File: config.mk
export PLATFORM = ihp-sg13g2
export DESIGN_NAME = obu_bit_supplier
export DESIGN_NICKNAME = d
export VERILOG_FILES = /design/src/rtl/obu_parser_pkg.sv /design/src/rtl/obu_bit_consume_decode.sv /design/src/rtl/obu_bit_supplier.sv
export SDC_FILE = /design/constraint.sdc
export NUM_CORES = 1
export LEC_CHECK = 0
export BUFFER_PORTS_ARGS = -buffer_cell sg13g2_buf_4
export CAP_MARGIN = 20
export CELL_PAD_IN_SITES_DETAIL_PLACEMENT = 1
export CELL_PAD_IN_SITES_GLOBAL_PLACEMENT = 1
export CORE_MARGIN = 20
export CORE_UTILIZATION = 23
export DETAILED_ROUTE_END_ITERATION = 7
export HOLD_SLACK_MARGIN = 0.06
export PLACE_DENSITY_LB_ADDON = 0.1
export SETUP_SLACK_MARGIN = 0.15
export SLEW_MARGIN = 25
export SYNTH_ARGS = -nofsm -noshare
export SYNTH_HDL_FRONTEND = slang
export SYNTH_HIERARCHICAL = 1
export SYNTH_SLANG_ARGS = --single-unit
File: constraint.sdc
create_clock -name clk -period 3.5 [get_ports clk]
set_clock_uncertainty 0.15 [all_clocks]
set_input_delay 0.35 -clock clk [delete_from_list [all_inputs] [get_ports clk]]
set_output_delay 0.35 -clock clk [all_outputs]
set_load 0.01 [all_outputs]
File: src/rtl/obu_parser_pkg.sv
// Shared constants, types and helpers for the OBU parser front end.
package obu_parser_pkg;

   localparam int PARSER_DATA_WIDTH     = 32;
   localparam int PAD_LEN_WIDTH         = 6;
   localparam int BIT_SUPPLIER_BUF_BITS = 64;

   typedef enum logic [2:0] {
      NONE,
      POP,
      PAD,
      ALIGN,
      ILLEGAL
   } consume_sel_t;

   // Stream bytes are MSB first, while the bit buffer holds the oldest bit at index 0.
   function automatic logic [7:0] bit_rev8(input logic [7:0] b);
      logic [7:0] r;
      for (int i = 0; i < 8; i++) begin
         r[i] = b[7-i];
      end
      return r;
   endfunction

endpackage

File: src/rtl/obu_bit_consume_decode.sv
// Turns the parser's pad/pop/align requests into a bit consume amount and an error pulse.
module obu_bit_consume_decode
   import obu_parser_pkg::*;
#(
   parameter int W         = PARSER_DATA_WIDTH,
   parameter int PLW       = PAD_LEN_WIDTH,
   parameter int CNT_WIDTH = 7
) (
   input  logic                 pad,
   input  logic                 pop,
   input  logic                 align,
   input  logic [PLW-1:0]       pad_len,
   input  logic                 avail,
   input  logic [CNT_WIDTH-1:0] count,
   input  logic [2:0]           consumed_lsb,
   output logic [CNT_WIDTH-1:0] consume,
   output logic                 err_pulse
);

   consume_sel_t sel;
   logic [1:0]   req_count;
   logic [2:0]   align_amt;

   always_comb begin
      req_count = 2'(pad) + 2'(pop) + 2'(align);
      sel       = NONE;
      if (req_count > 2'd1) begin
         sel = ILLEGAL;
      end else if (pop) begin
         sel = POP;
      end else if (pad) begin
         sel = PAD;
      end else if (align) begin
         sel = ALIGN;
      end
   end

   // Distance to the next byte boundary is (-consumed) mod 8.
   always_comb begin
      consume   = '0;
      err_pulse = 1'b0;
      align_amt = 3'd0 - consumed_lsb;
      case (sel)
         POP: begin
            if (avail) begin
               consume = CNT_WIDTH'(W);
            end else begin
               err_pulse = 1'b1;
            end
         end
         PAD: begin
            if (!avail) begin
               err_pulse = 1'b1;
            end else if (pad_len == '0) begin
               consume = CNT_WIDTH'(W);
            end else if (int'(pad_len) >= W) begin
               err_pulse = 1'b1;
            end else begin
               consume = CNT_WIDTH'(W - int'(pad_len));
            end
         end
         ALIGN: begin
            if (count >= CNT_WIDTH'(align_amt)) begin
               consume = CNT_WIDTH'(align_amt);
            end else begin
               err_pulse = 1'b1;
            end
         end
         ILLEGAL: begin
            err_pulse = 1'b1;
         end
         default: begin
         end
      endcase
   end

endmodule

File: src/rtl/obu_bit_supplier.sv
// Packs the OBU byte stream into a bit buffer and serves a fixed-width window to the parsers.
module obu_bit_supplier
   import obu_parser_pkg::*;
#(
   parameter int PARSER_DATA_WIDTH = obu_parser_pkg::PARSER_DATA_WIDTH,
   parameter int PAD_LEN_WIDTH     = obu_parser_pkg::PAD_LEN_WIDTH,
   parameter int BUF_BITS          = BIT_SUPPLIER_BUF_BITS
) (
   input  logic                         clk,
   input  logic                         rst_n,
   input  logic [7:0]                   in_data,
   input  logic                         in_valid,
   output logic                         in_ready,
   output logic [PARSER_DATA_WIDTH-1:0] data_in,
   output logic                         avail,
   input  logic                         pad,
   input  logic [PAD_LEN_WIDTH-1:0]     pad_len,
   input  logic                         pop,
   input  logic                         align,
   input  logic                         clear,
   output logic [31:0]                  bits_consumed,
   output logic                         err
);

   localparam int CNT_WIDTH = $clog2(BUF_BITS + 1);

   logic [BUF_BITS-1:0]  bit_buf;
   logic [BUF_BITS-1:0]  buf_next;
   logic [CNT_WIDTH-1:0] count;
   logic [CNT_WIDTH-1:0] count_next;
   logic [CNT_WIDTH-1:0] count_after;
   logic [CNT_WIDTH-1:0] consume;
   logic                 err_pulse;
   logic                 fill;

   obu_bit_consume_decode #(
      .W         (PARSER_DATA_WIDTH),
      .PLW       (PAD_LEN_WIDTH),
      .CNT_WIDTH (CNT_WIDTH)
   ) u_decode (
      .pad          (pad),
      .pop          (pop),
      .align        (align),
      .pad_len      (pad_len),
      .avail        (avail),
      .count        (count),
      .consumed_lsb (bits_consumed[2:0]),
      .consume      (consume),
      .err_pulse    (err_pulse)
   );

   // Readiness looks only at the current fill level so a same-cycle consume cannot create a loop.
   assign in_ready = !clear && (count <= CNT_WIDTH'(BUF_BITS - 8));
   assign fill     = in_valid && in_ready;
   assign avail    = count >= CNT_WIDTH'(PARSER_DATA_WIDTH);
   assign data_in  = bit_buf[PARSER_DATA_WIDTH-1:0];

   // Retire consumed bits first, then append the new byte just above what remains.
   always_comb begin
      count_after = count - consume;
      buf_next    = bit_buf >> consume;
      count_next  = count_after;
      if (fill) begin
         buf_next   = buf_next | (BUF_BITS'(bit_rev8(in_data)) << count_after);
         count_next = count_after + CNT_WIDTH'(8);
      end
   end

   always_ff @(posedge clk or negedge rst_n) begin
      if (!rst_n) begin
         bit_buf       <= '0;
         count         <= '0;
         bits_consumed <= '0;
         err           <= 1'b0;
      end else if (clear) begin
         bit_buf       <= '0;
         count         <= '0;
         bits_consumed <= '0;
         err           <= 1'b0;
      end else begin
         bit_buf       <= buf_next;
         count         <= count_next;
         bits_consumed <= bits_consumed + 32'(consume);
         err           <= err | err_pulse;
      end
   end

endmodule

# Word-level counts from Yosys, hierarchy flattened
# Cells that the tools add are included.
# classes
add_sub_neg	7
magnitude_cmp	5
eq_ne	4
shifts	2
n_mux	22
bitwise	2
reduce_logical	4
# op_table
operator	count
$mux 64	2
$or 64x64->64	1
$shl 8x7->64	1
$shr 64x7->64	1
$mux 7	5
$add 32x7->32	1
$mux 32	1
$pmux 7 s3	1
$mux 3	4
$add 7x4->7 const B	1
$ge 7x3->1	1
$ge 7x6->1 const B	1
$le 7x6->1 const B	1
$sub 6x6->7 const A	1
$sub 7x7->7	1
$eq 3x2->1 const B	2
$ge 6x6->1 const B	1
$logic_not 6->1	1
$mux 1	6
$mux 6	1
$pmux 1 s4	1
$eq 3x1->1 const B	1
$eq 3x3->1 const B	1
$sub 1x3->3 const A	1
other kinds (7)	8
# word_totals
register_bits	104
input_bits	21
out_inout_bits	67
wordCells	50

# Longest topological paths before layout
# Gate-level depths: netlist of the first run.
# logic_depth
ltp_word	11
ltp_mapped	18
depth_no_buf	13

# Cells and area by module
# Netlist of the first run, hierarchy kept.
# modules_own_cells
mod	instances	cells_per_inst	area_per_inst_um2	seq_area_each_um2
obu_bit_supplier	1	1121	17311.4	5094.8
obu_bit_consume_decode	1	53	558.7	0.0

# Worst setup path before layout of the first run
# Ideal clock, no wire load.
# synth_timing
path_type	register -> register
startpoint	register count[5]
endpoint	register bit_buf[12]
setup_time_ps	123
arrival_time_ps	2301
required_ps	3227
path_slack_ps	926
stages_incl_launch_ff	16
n_path_buf	4
period_less_slack_ps	2574
cell_sequence	dfrbpq_1 buf_1 or2_1 nor2b_2 and3_2 a221oi_1 a21oi_1 buf_8 buf_2 buf_2 mux4_1 mux2_1 mux2_1 mux2_1 o21ai_1 o21ai_1
# synth_via
elab_chain_len	8
elab_cells_between_ends	15
cone_classes	1 x add/sub; 3 x order compare; 2 x shift; 6 x mux; 1 x bitwise; 2 x reduce/logical
# synth_rtl
item	line_no	text
from (decl)	obu_bit_supplier.sv:29	logic [CNT_WIDTH-1:0] count;
from (signal assigned)	obu_bit_supplier.sv:82	count <= count_next;
$ge 7x6->1 *	obu_bit_supplier.sv:55	assign avail = count >= CNT_WIDTH'(PARSER_DATA_WIDTH);
via avail	obu_bit_supplier.sv:15	output logic avail,
$mux 7 *	obu_bit_consume_decode.sv:52	if (!avail) begin
$pmux 7 s3 *	obu_bit_consume_decode.sv:43	case (sel)
via consume[0]	obu_bit_supplier.sv:32	logic [CNT_WIDTH-1:0] consume;
$sub 7x7->7	obu_bit_supplier.sv:60	count_after = count - consume;
$shl 8x7->64	obu_bit_supplier.sv:64	buf_next = buf_next | (BUF_BITS'(bit_rev8(in_data)) << count_after);
$or 64x64->64	obu_bit_supplier.sv:64	
$mux 64 *	obu_bit_supplier.sv:63	if (fill) begin
$mux 64 *	obu_bit_supplier.sv:75	end else if (clear) begin
to (signal assigned)	obu_bit_supplier.sv:81	bit_buf <= buf_next;
to (decl)	obu_bit_supplier.sv:27	logic [BUF_BITS-1:0] bit_buf;
# Mark *: on every way through the listed nets, which the timed path passes. The rest lies on a longest branch.

# Final worst setup path of the first run
# layout_timing
startpoint	register count[6]
endpoint	register bit_buf[4]
# layout_via
elab_chain_len	8
elab_cells_between_ends	15
cone_classes	1 x add/sub; 3 x order compare; 2 x shift; 6 x mux; 1 x bitwise; 2 x reduce/logical
# layout_rtl
item	line_no
$ge 7x3->1 / $ge 7x6->1 (equally long branches)	obu_bit_consume_decode.sv:63, obu_bit_supplier.sv:55
$mux 3 / $mux 7 (equally long branches)	obu_bit_consume_decode.sv:63, obu_bit_consume_decode.sv:52
$pmux 7 s3 *	obu_bit_consume_decode.sv:43
via consume[0]	obu_bit_supplier.sv:32
$sub 7x7->7	obu_bit_supplier.sv:60
$shl 8x7->64	obu_bit_supplier.sv:64
$or 64x64->64	obu_bit_supplier.sv:64
$mux 64 *	obu_bit_supplier.sv:63
$mux 64 *	obu_bit_supplier.sv:75
# Marks and branches as above.

==> flow_summary.toml, run 1 <==
[outcome]
outcome = "complete, but fails checks"
violations = "fanout limit"

[floorplanning]
die_x_um = 319
num_rows = 73
core_area_um2 = 76800
die-area_um2 = 102000
start_util_pct = 23.3
io_pins = 88
dieHeight_um = 319
nWellTaps = 0

[synthesis]
syn_nets = 1195
synth_top_area_share_pct = 28.5
syn-instance-count = 1174
ys_ff_latch = 104
synth-seq-area-share_pct = 28.5
syn_area_per_cell_um2 = 15.2
synth_top_area_cell = "dfrbpq_1"
synth.area.top_cells = "dfrbpq_1, mux2_1, mux4_1"
ys_warn_count = 4
yosysUniqueCellTypes = 39
syn-cell-area_um2 = 17900

[setup_path]
endpoint_kind = "flop"
path_class = "flop to flop"
crit_required_ps = 3440
setup.worst_path.start_class = "flop"
critPathArrivalTime_ps = 3050
cp_max_fo = 8

[power]
power_density_nw_per_um2 = 163
leakage_nw = 3540
vdd_drop_max_uv = 6680

[global_route]
grt_max_degree = 17
grt.overflow.total = 0
grt_first_pass_wirelength_um = 84100
antenna_found_initial = 0
top_usage_layer = "Metal2"
grt_usage_pct = 7.55
use_metal2_pct = 17.9
use_metal4_pct = 0.00838
grt.metal3_usage_pct = 12.8
grt_pass1_vias = 10237

[timing]
drv_fanout = 1
finalHoldViolations = 0
slew_viol_final = 0
worst_pin_slew_ps = 435
timing.setup.tns_ps = 0
max_slew_margin_pct = 82.7
fin_crit_ps = 3110
clock.fmax_mhz = 322
period_share_pct = 88.8
grt_setup_unrepaired = "yes"
finalSetupViolations = 0

[worst_hold_path]
hold_path_class = "flop to flop"

[final_layout]
utilization_pct = 26.2
fin_nets = 1333
fin_cells = 1318
drive_gt1_share_pct = 11.7
fin_area_um2 = 20100
antenna_cells = 0
area_growth_pct = 12.6

[route]
avgRoutedWirePerCell_um = 44.4
drtIter0Drc = 461
dr.pass1.iters = 4
vias = 9260
drc = 0
postRouteAntennaNets = 0
routed_wl_um = 58500
drt-vias-per-instance = 7.03

[placed_design]
dp_hpwl_um = 49000
portBuffers = 87
dp.cells = 1287
place_area_um2 = 19200
routabilityCongestion = 0.495

[run]
cap_violations = 0

[clock_network]
cts_buffers = 17
cts_hold_buf = 0
clkSlewWorstSetupHoldPaths_ps = 30
clock-root-buffer = "buf_16"
clkLatencyLatePin_ps = 230
ctsHtreeMaxLevel = 4
clock_path_buffers = 2
cts.sinks = 104
cts_tree = "built"
==> synthesized netlist by cell type (all sizes together) <==
cell type	instances
a21o	32
a21oi	60
a221oi	16
a22oi	46
and2	38
and3	8
and4	5
buf	128
dfrbpq	104
inv	24
mux2	124
mux4	56
nand2	101
nand2b	32
nand3	42
nand3b	6
nand4	17
nor2	111
nor2b	15
nor3	25
nor4	5
o21ai	105
or2	10
or3	7
or4	4
tielo	1
xnor2	24
xor2	28
==> cells by family after synthesis <==
family | synth area share (%)
and+or+nand+nor | 20.9
AOI/OAI and AO/OA | 14.8
muxes | 24.5
buffers and inverters | 7.04
DFF | 28.5
xor gates and xnor gates | 4.22
other | 0.0406
==> state kept, by name (all words and copies together), names as in the netlist <==
| register | flops |
|---|---|
| count | 7 |
| err | 1 |
| bits_consumed | 32 |
| bit_buf | 64 |
==> what timing repair did <==
action                                  in CTS  in global routing
pin swaps                                    1                  3
endpoints found under the setup margin      11                 50
resized for setup                            0                  3
gates cloned                                 0                  0
setup buffers                                2                  4
==> where the power goes <==
group	internal, mW	total [mW]	switching, mW
combinational	0.203	0.506	0.303
clock	0.708	1.11	0.395
sequential	1.64	1.67	0.0237
total	2.56	3.28	0.722
==> path summary, 6_finish.rpt <==
kind	from	to	slack [ps]	depth (start not counted)
min reg2reg	err	err	160	2
max in group asynchronous	rst_n	bit_buf[20]	2130	5
max reg2reg	count[6]	bit_buf[4]	390	17
min	err	err	160	2
max	count[6]	bit_buf[4]	390	17
min in group asynchronous	rst_n	bits_consumed[12]	220	1
==> routing by layer <==
metal / vias up / routed length, um
Metal1: 4616 / -
Metal2: 4530 / 30000
Metal3: 112 / 27400
Metal4: 2 / 1140
Metal5: - / 5
==> cells in the final DEF (no fill, tap or decap), types with 46 or more instances in the layout <==
| cell type | instances |
|---|---|
| buf_4 | 91 |
| nor2_1 | 108 |
| dfrbpq_1 | 104 |
| buf_1 | 135 |
| nand2_1 | 92 |
| a21oi_1 | 59 |
| mux4_1 | 56 |
| o21ai_1 | 105 |
| mux2_1 | 123 |
| a22oi_1 | 46 |
==> critical path: stages (launching register included) <==
cell and delay, ps:
dfrbpq_1 230, or2_1 130, nor2b_2 150, and3_2 200
a221oi_1 100, a21oi_1 150, buf_2 170, buf_4 140
buf_2 160, buf_1 140, mux2_1 190, mux2_1 170
mux2_1 150, nor2_1 60, nor2_1 110, mux2_1 180
a221oi_1 280, a21oi_1 120
==> per-stage QoR <==
step                      hold slack (ps)  setup WS [ps]  power [mW]
after floorplan                       156            926        2.00
after global placement                159           93.4        2.20
after detailed placement              161           84.3        2.19
after CTS                             158            264        3.31
after global routing                  177            147        3.41
final                                 163            393        3.28
==> cell type report <==
| type | instances | area (um^2) |
|---|---|---|
| tie cells | 1 | 7.26 |
| clock inverters | 8 | 43.5 |
| multi-input cells | 917 | 11500 |
| flip-flops and latches | 104 | 5090 |
| clock buffers | 17 | 771 |
| repair buffers | 247 | 2530 |
| inverters | 24 | 142 |
| fillers | 5610 | 56700 |
(Power assumes the default switching activity.)
==> run 2, diff against run 1 <==
CORE_ASPECT_RATIO = 0.5   (was not set)
==> flow_summary.toml, run 2 (synthesis results as in run 1) <==
[outcome]
outcome = "complete, but fails checks"
violations = "fanout limit"

[floorplanning]
start_util_pct = 23.6
dieHeight_um = 237
die-area_um2 = 103000
die_x_um = 434
num_rows = 51
core_area_um2 = 75900
nWellTaps = 0
io_pins = 88

[setup_path]
endpoint_kind = "flop"
crit_path_frequent_cell = "buf_1"
cp_max_fo = 8
path_class = "flop to flop"
path_delay_family = "buffers and inverters"
cp.buffers_inverters = 4
cp_cell_sequence = "or2_1, nor2b_2, and3_2, a221oi_1, a21oi_2, buf_2, buf_1, buf_1, buf_1, mux4_1, mux2_1, mux4_1, a221oi_1, o21ai_1"
crit_required_ps = 3440
critPathArrivalTime_ps = 3030
setup.worst_path.start_class = "flop"
cpPeakStageDelay_ps = 240
crit_path_top_delay_cell = "buf_1"

[route]
top_layer = "Metal5"
drt-vias-per-instance = 7.13
postRouteAntennaNets = 0
routed_wl_um = 59800
vias = 9335
wl_metal3_um = 29300
dr_wl_metal4_um = 1070
drc = 0
dr.pass1.iters = 4
drtIter0Drc = 502
avgRoutedWirePerCell_um = 45.6
wirelength_metal2_um = 29300

[power]
vdd_drop_max_uv = 3220
power.net_switching_mw = 0.754
leakage_nw = 3490
power_density_nw_per_um2 = 165
switching_share_pct = 22.7
power_mw = 3.31
p_clk_share_pct = 33.7
p_int_mw = 2.56
combPwrFrac_pct = 15.9
seqPwrFrac_pct = 50.4

[timing]
max_slew_margin_pct = 75.9
finalSetupViolations = 0
finalHoldViolations = 0
clock.fmax_mhz = 323
drv_fanout = 1
setup_slack_ps = 406
worst_pin_slew_ps = 604
fin_crit_ps = 3090
slew_viol_final = 0
timing.setup.tns_ps = 0
grt_setup_unrepaired = "no"
period_share_pct = 88.4

[final_layout]
regMostFlops = "bit_buf"
final_common_cell = "buf_1"
area_growth_pct = 12.3
drive_gt1_share_pct = 12.1
nFillCells = 5528
antenna_cells = 0
layout_common_cells = "buf_1, mux2_1, nor2_1"
largest_reg_flops = 64
fin_cells = 1310
utilization_pct = 26.5
fin_nets = 1325
top_regs = "bit_buf x64, bits_consumed x32, count x7"

[global_route]
grt.overflow.total = 0
grt_pass1_vias = 10065
antenna_found_initial = 0
grt_first_pass_wirelength_um = 85700
grt_max_degree = 17
grt_usage_pct = 7.55

[clock_network]
clkSlewWorstSetupHoldPaths_ps = 30
cts.sinks = 104
ctsHtreeMaxLevel = 4
cts_buffers = 17
clock-root-buffer = "buf_16"
clkLatencyLatePin_ps = 240
clock_path_buffers = 2
cts_tree = "built"

[placed_design]
routabilityCongestion = 0.495
dp_hpwl_um = 50500
portBuffers = 87
dp_slack_ps = 136
dp.cells = 1275

[worst_hold_path]
hold_path_class = "flop to flop"

[run]
cap_violations = 0
-- run 2: timing repair --
action / in CTS / in global routing
setup buffers: 2 / 8
gates resized for setup: 1 / 20
pin swaps: 1 / 5
endpoints found under the setup margin: 2 / 64
hold buffers: 0 / 0
-- run 2: tightest hold or removal path: cells and delay by family, from the launching register on --
| family | cells | cell delay, ps |
|---|---|---|
| and+or+nand+nor | 2 | 100 |
| DFF | 1 | 190 |
-- run 2: area by class of cell --
| type | count | area, um^2 | area share [%] |
|---|---|---|---|
| inverters | 24 | 142 | 0.705 |
| clock buffers | 17 | 771 | 3.84 |
| flip-flops and latches | 104 | 5090 | 25.4 |
| repair buffers | 239 | 2460 | 12.3 |
| tie cells | 1 | 7.26 | 0.0361 |
| multi-input cells | 917 | 11600 | 57.6 |
| clock inverters | 8 | 43.5 | 0.217 |
-- run 2: path summary, 6_finish.rpt --
check | from | end | slack, ps | cells past startpoint
min in group asynchronous | rst_n | bit_buf[56] | 220 | 1
setup reg to reg | count[6] | bit_buf[2] | 410 | 14
hold reg to reg | err | err | 170 | 2
setup / recovery | count[6] | bit_buf[2] | 410 | 14
max in group asynchronous | rst_n | bit_buf[48] | 2170 | 4
hold / removal | err | err | 170 | 2
-- run 2: layer usage --
metal / vias to the layer above / global-route usage, %
Metal3: 141 / 13.3
Metal5: - / 0
Metal2: 4589 / 17.3
Metal4: 6 / 0.0878
Metal1: 4599 / -
-- run 2: per-stage QoR --
stage / hold WS, ps / area [um^2]
3_3_place_gp: 177 / 19100
3_5_place_dp: 177 / 19100
4_1_cts: 186 / 19900
2_1_floorplan: 156 / 17900
6_report: 173 / 20100
5_1_grt: 205 / 20100
-- run 2: power groups by stage --
stage	Combinational [mW]	Sequential [mW]	Clock, mW
global placement	0.519	1.68	0
finish	0.527	1.67	1.12
CTS	0.524	1.67	1.14
floorplan	0.326	1.67	0
global route	0.579	1.67	1.19
detailed placement	0.521	1.68	0
==> run 3, diff against run 2 <==
ABC_AREA = 1   (was not set)
==> flow_summary.toml, run 3 <==
[route]
routed_wl_um = 58200
dr.pass1.iters = 4
drtIter0Drc = 408
postRouteAntennaNets = 0
drc = 0
vias = 10028
avgRoutedWirePerCell_um = 35.7
drt-vias-per-instance = 6.16

[clock_network]
clock-root-buffer = "buf_16"
clkLatencyLatePin_ps = 240
cts_buffers = 17
ctsHtreeMaxLevel = 4
cts.sinks = 104
clock_path_buffers = 2
clkSlewWorstSetupHoldPaths_ps = 30
cts_tree = "built"
cts_hold_buf = 0

[synthesis]
synth_top_area_cell = "dfrbpq_1"
synth_top_area_share_pct = 30.6
syn-instance-count = 1412
yosysUniqueCellTypes = 35
synth_ff_type = "dfrbpq_1"
ys_warn_count = 4
synth.most_common_cell = "nand2_1"
synth_common_cells = "nand2_1, a21oi_1, o21ai_1, buf_1, nor2_1"
ys_ff_latch = 104
syn_area_per_cell_um2 = 11.8
syn-cell-area_um2 = 16700
syn_nets = 1433
synth-seq-area-share_pct = 30.6
synth.area.top_cells = "dfrbpq_1, nand2_1, a21oi_1"

[setup_path]
crit_path_frequent_cell = "buf_1"
crit_required_ps = 3450
endpoint_kind = "flop"
cp_max_fo = 4
critPathArrivalTime_ps = 3100
path_class = "input port to flop"
crit_path_top_delay_cell = "nor3_1"
cpPeakStageDelay_ps = 230
setup.worst_path.start_class = "input port"

[timing]
clock.fmax_mhz = 317
worst_pin_slew_ps = 359
finalSetupViolations = 0
slew_viol_final = 0
period_share_pct = 90.1
fin_crit_ps = 3150
grt_setup_unrepaired = "yes"
hold_slack_ps = 138
max_slew_margin_pct = 85.7
finalHoldViolations = 0
setup_slack_ps = 348
drv_fanout = 1

[power]
leakage_nw = 3110
power_density_nw_per_um2 = 214
vdd_drop_max_uv = 10800

[placed_design]
dp.cells = 1556
dp_hpwl_um = 49900
portBuffers = 87
dp_slack_ps = -168
routabilityCongestion = 0.520

[final_layout]
top_regs = "bit_buf x64, bits_consumed x32, count x7"
drive_gt1_share_pct = 11.2
antenna_cells = 0
fin_cells = 1628
final_common_cell = "nand2_1"
largest_reg_flops = 64
regMostFlops = "bit_buf"
area_growth_pct = 17.6
utilization_pct = 27.8
fin_nets = 1643
layout_common_cells = "nand2_1, buf_1, a21oi_1"

[floorplanning]
nWellTaps = 0
die_x_um = 421
num_rows = 49
start_util_pct = 23.6
io_pins = 88
dieHeight_um = 230
die-area_um2 = 96800
core_area_um2 = 70400

[outcome]
violations = "fanout limit"
outcome = "complete, but fails checks"

[global_route]
grt.overflow.total = 0
grt_first_pass_wirelength_um = 84600
antenna_found_initial = 0
grt_pass1_vias = 11101
grt_usage_pct = 7.86
grt_max_degree = 17

[worst_hold_path]
hold_path_class = "input port to flop"

[run]
cap_violations = 0
## run 3: cell count changes after synthesis, moves of 56 or more
| cell | previous run | this run |
|---|---|---|
| nand2_1 | 92 | 260 |
| mux2_1 | 124 | 60 |
| mux4_1 | 56 | 0 |
| inv_1 | 22 | 111 |
| a21oi_1 | 59 | 193 |
| nand2b_1 | 32 | 91 |
## run 3: kinds of logic after synthesis
group / after synthesis / share of synthesized area [%]
DFF: 104 / 30.6
buffers and inverters: 248 / 10.4
other: 1 / 0.0436
muxes: 60 / 6.54
and+or+nand+nor: 592 / 28.9
AOI/OAI and AO/OA: 391 / 22.2
xor gates and xnor gates: 16 / 1.39
## run 3: worst max-delay path, delay by kind of cell
family,cells,cell delay [ps]
AND/OR/NAND/NOR,16,1430
AO/OA/AOI/OAI,1,40
buffers and inverters,18,1260
## run 3: through the flow
step / total power, mW / area (um^2) / TNS (ps)
after floorplan: 2.50 / 16700 / 0
after global placement: 3.01 / 18300 / -11.3
after detailed placement: 3.02 / 18300 / -398
after CTS: 4.16 / 19200 / 0
after global routing: 4.41 / 19600 / 0
final: 4.19 / 19600 / 0
## run 3: final timing paths
| path | start | to | slack, ps | cells past startpoint |
|---|---|---|---|---|
| setup / recovery | align | bits_consumed[16] | 350 | 35 |
| hold / removal | clear | bits_consumed[25] | 140 | 2 |
| setup reg to reg | count[6] | bits_consumed[16] | 350 | 34 |
| hold reg to reg | bits_consumed[7] | bits_consumed[7] | 180 | 2 |
| max in group asynchronous | rst_n | bit_buf[41] | 2170 | 4 |
| min in group asynchronous | rst_n | bits_consumed[22] | 190 | 1 |
## run 3: what timing repair did
action / CTS / global route
resized for setup: 0 / 32
setup buffers: 18 / 29
endpoints found under the setup margin: 4 / 65
pin swaps: 4 / 19
gates cloned: 0 / 0
## run 3: routing by layer
metal / GRT usage [%] / wire (um) / vias up
Metal3: 15.1 / 30900 / 122
Metal1: - / - / 5139
Metal2: 16.4 / 26800 / 4767
Metal5: 0 / 0 / -
Metal4: 0 / 509 / 0
## run 3: cell type report
type | count | area, um^2
multi-input cells | 1059 | 9890
tie cells | 1 | 7.26
repair buffers | 325 | 3120
flip-flops and latches | 104 | 5100
inverters | 114 | 653
clock buffers | 17 | 771
clock inverters | 8 | 43.5
fillers | 5440 | 50800
## run 3: power by group
group | switching [mW] | internal [mW] | total [mW]
Clock | 0.403 | 0.708 | 1.11
Sequential | 0.0411 | 1.71 | 1.75
Combinational | 0.888 | 0.429 | 1.32
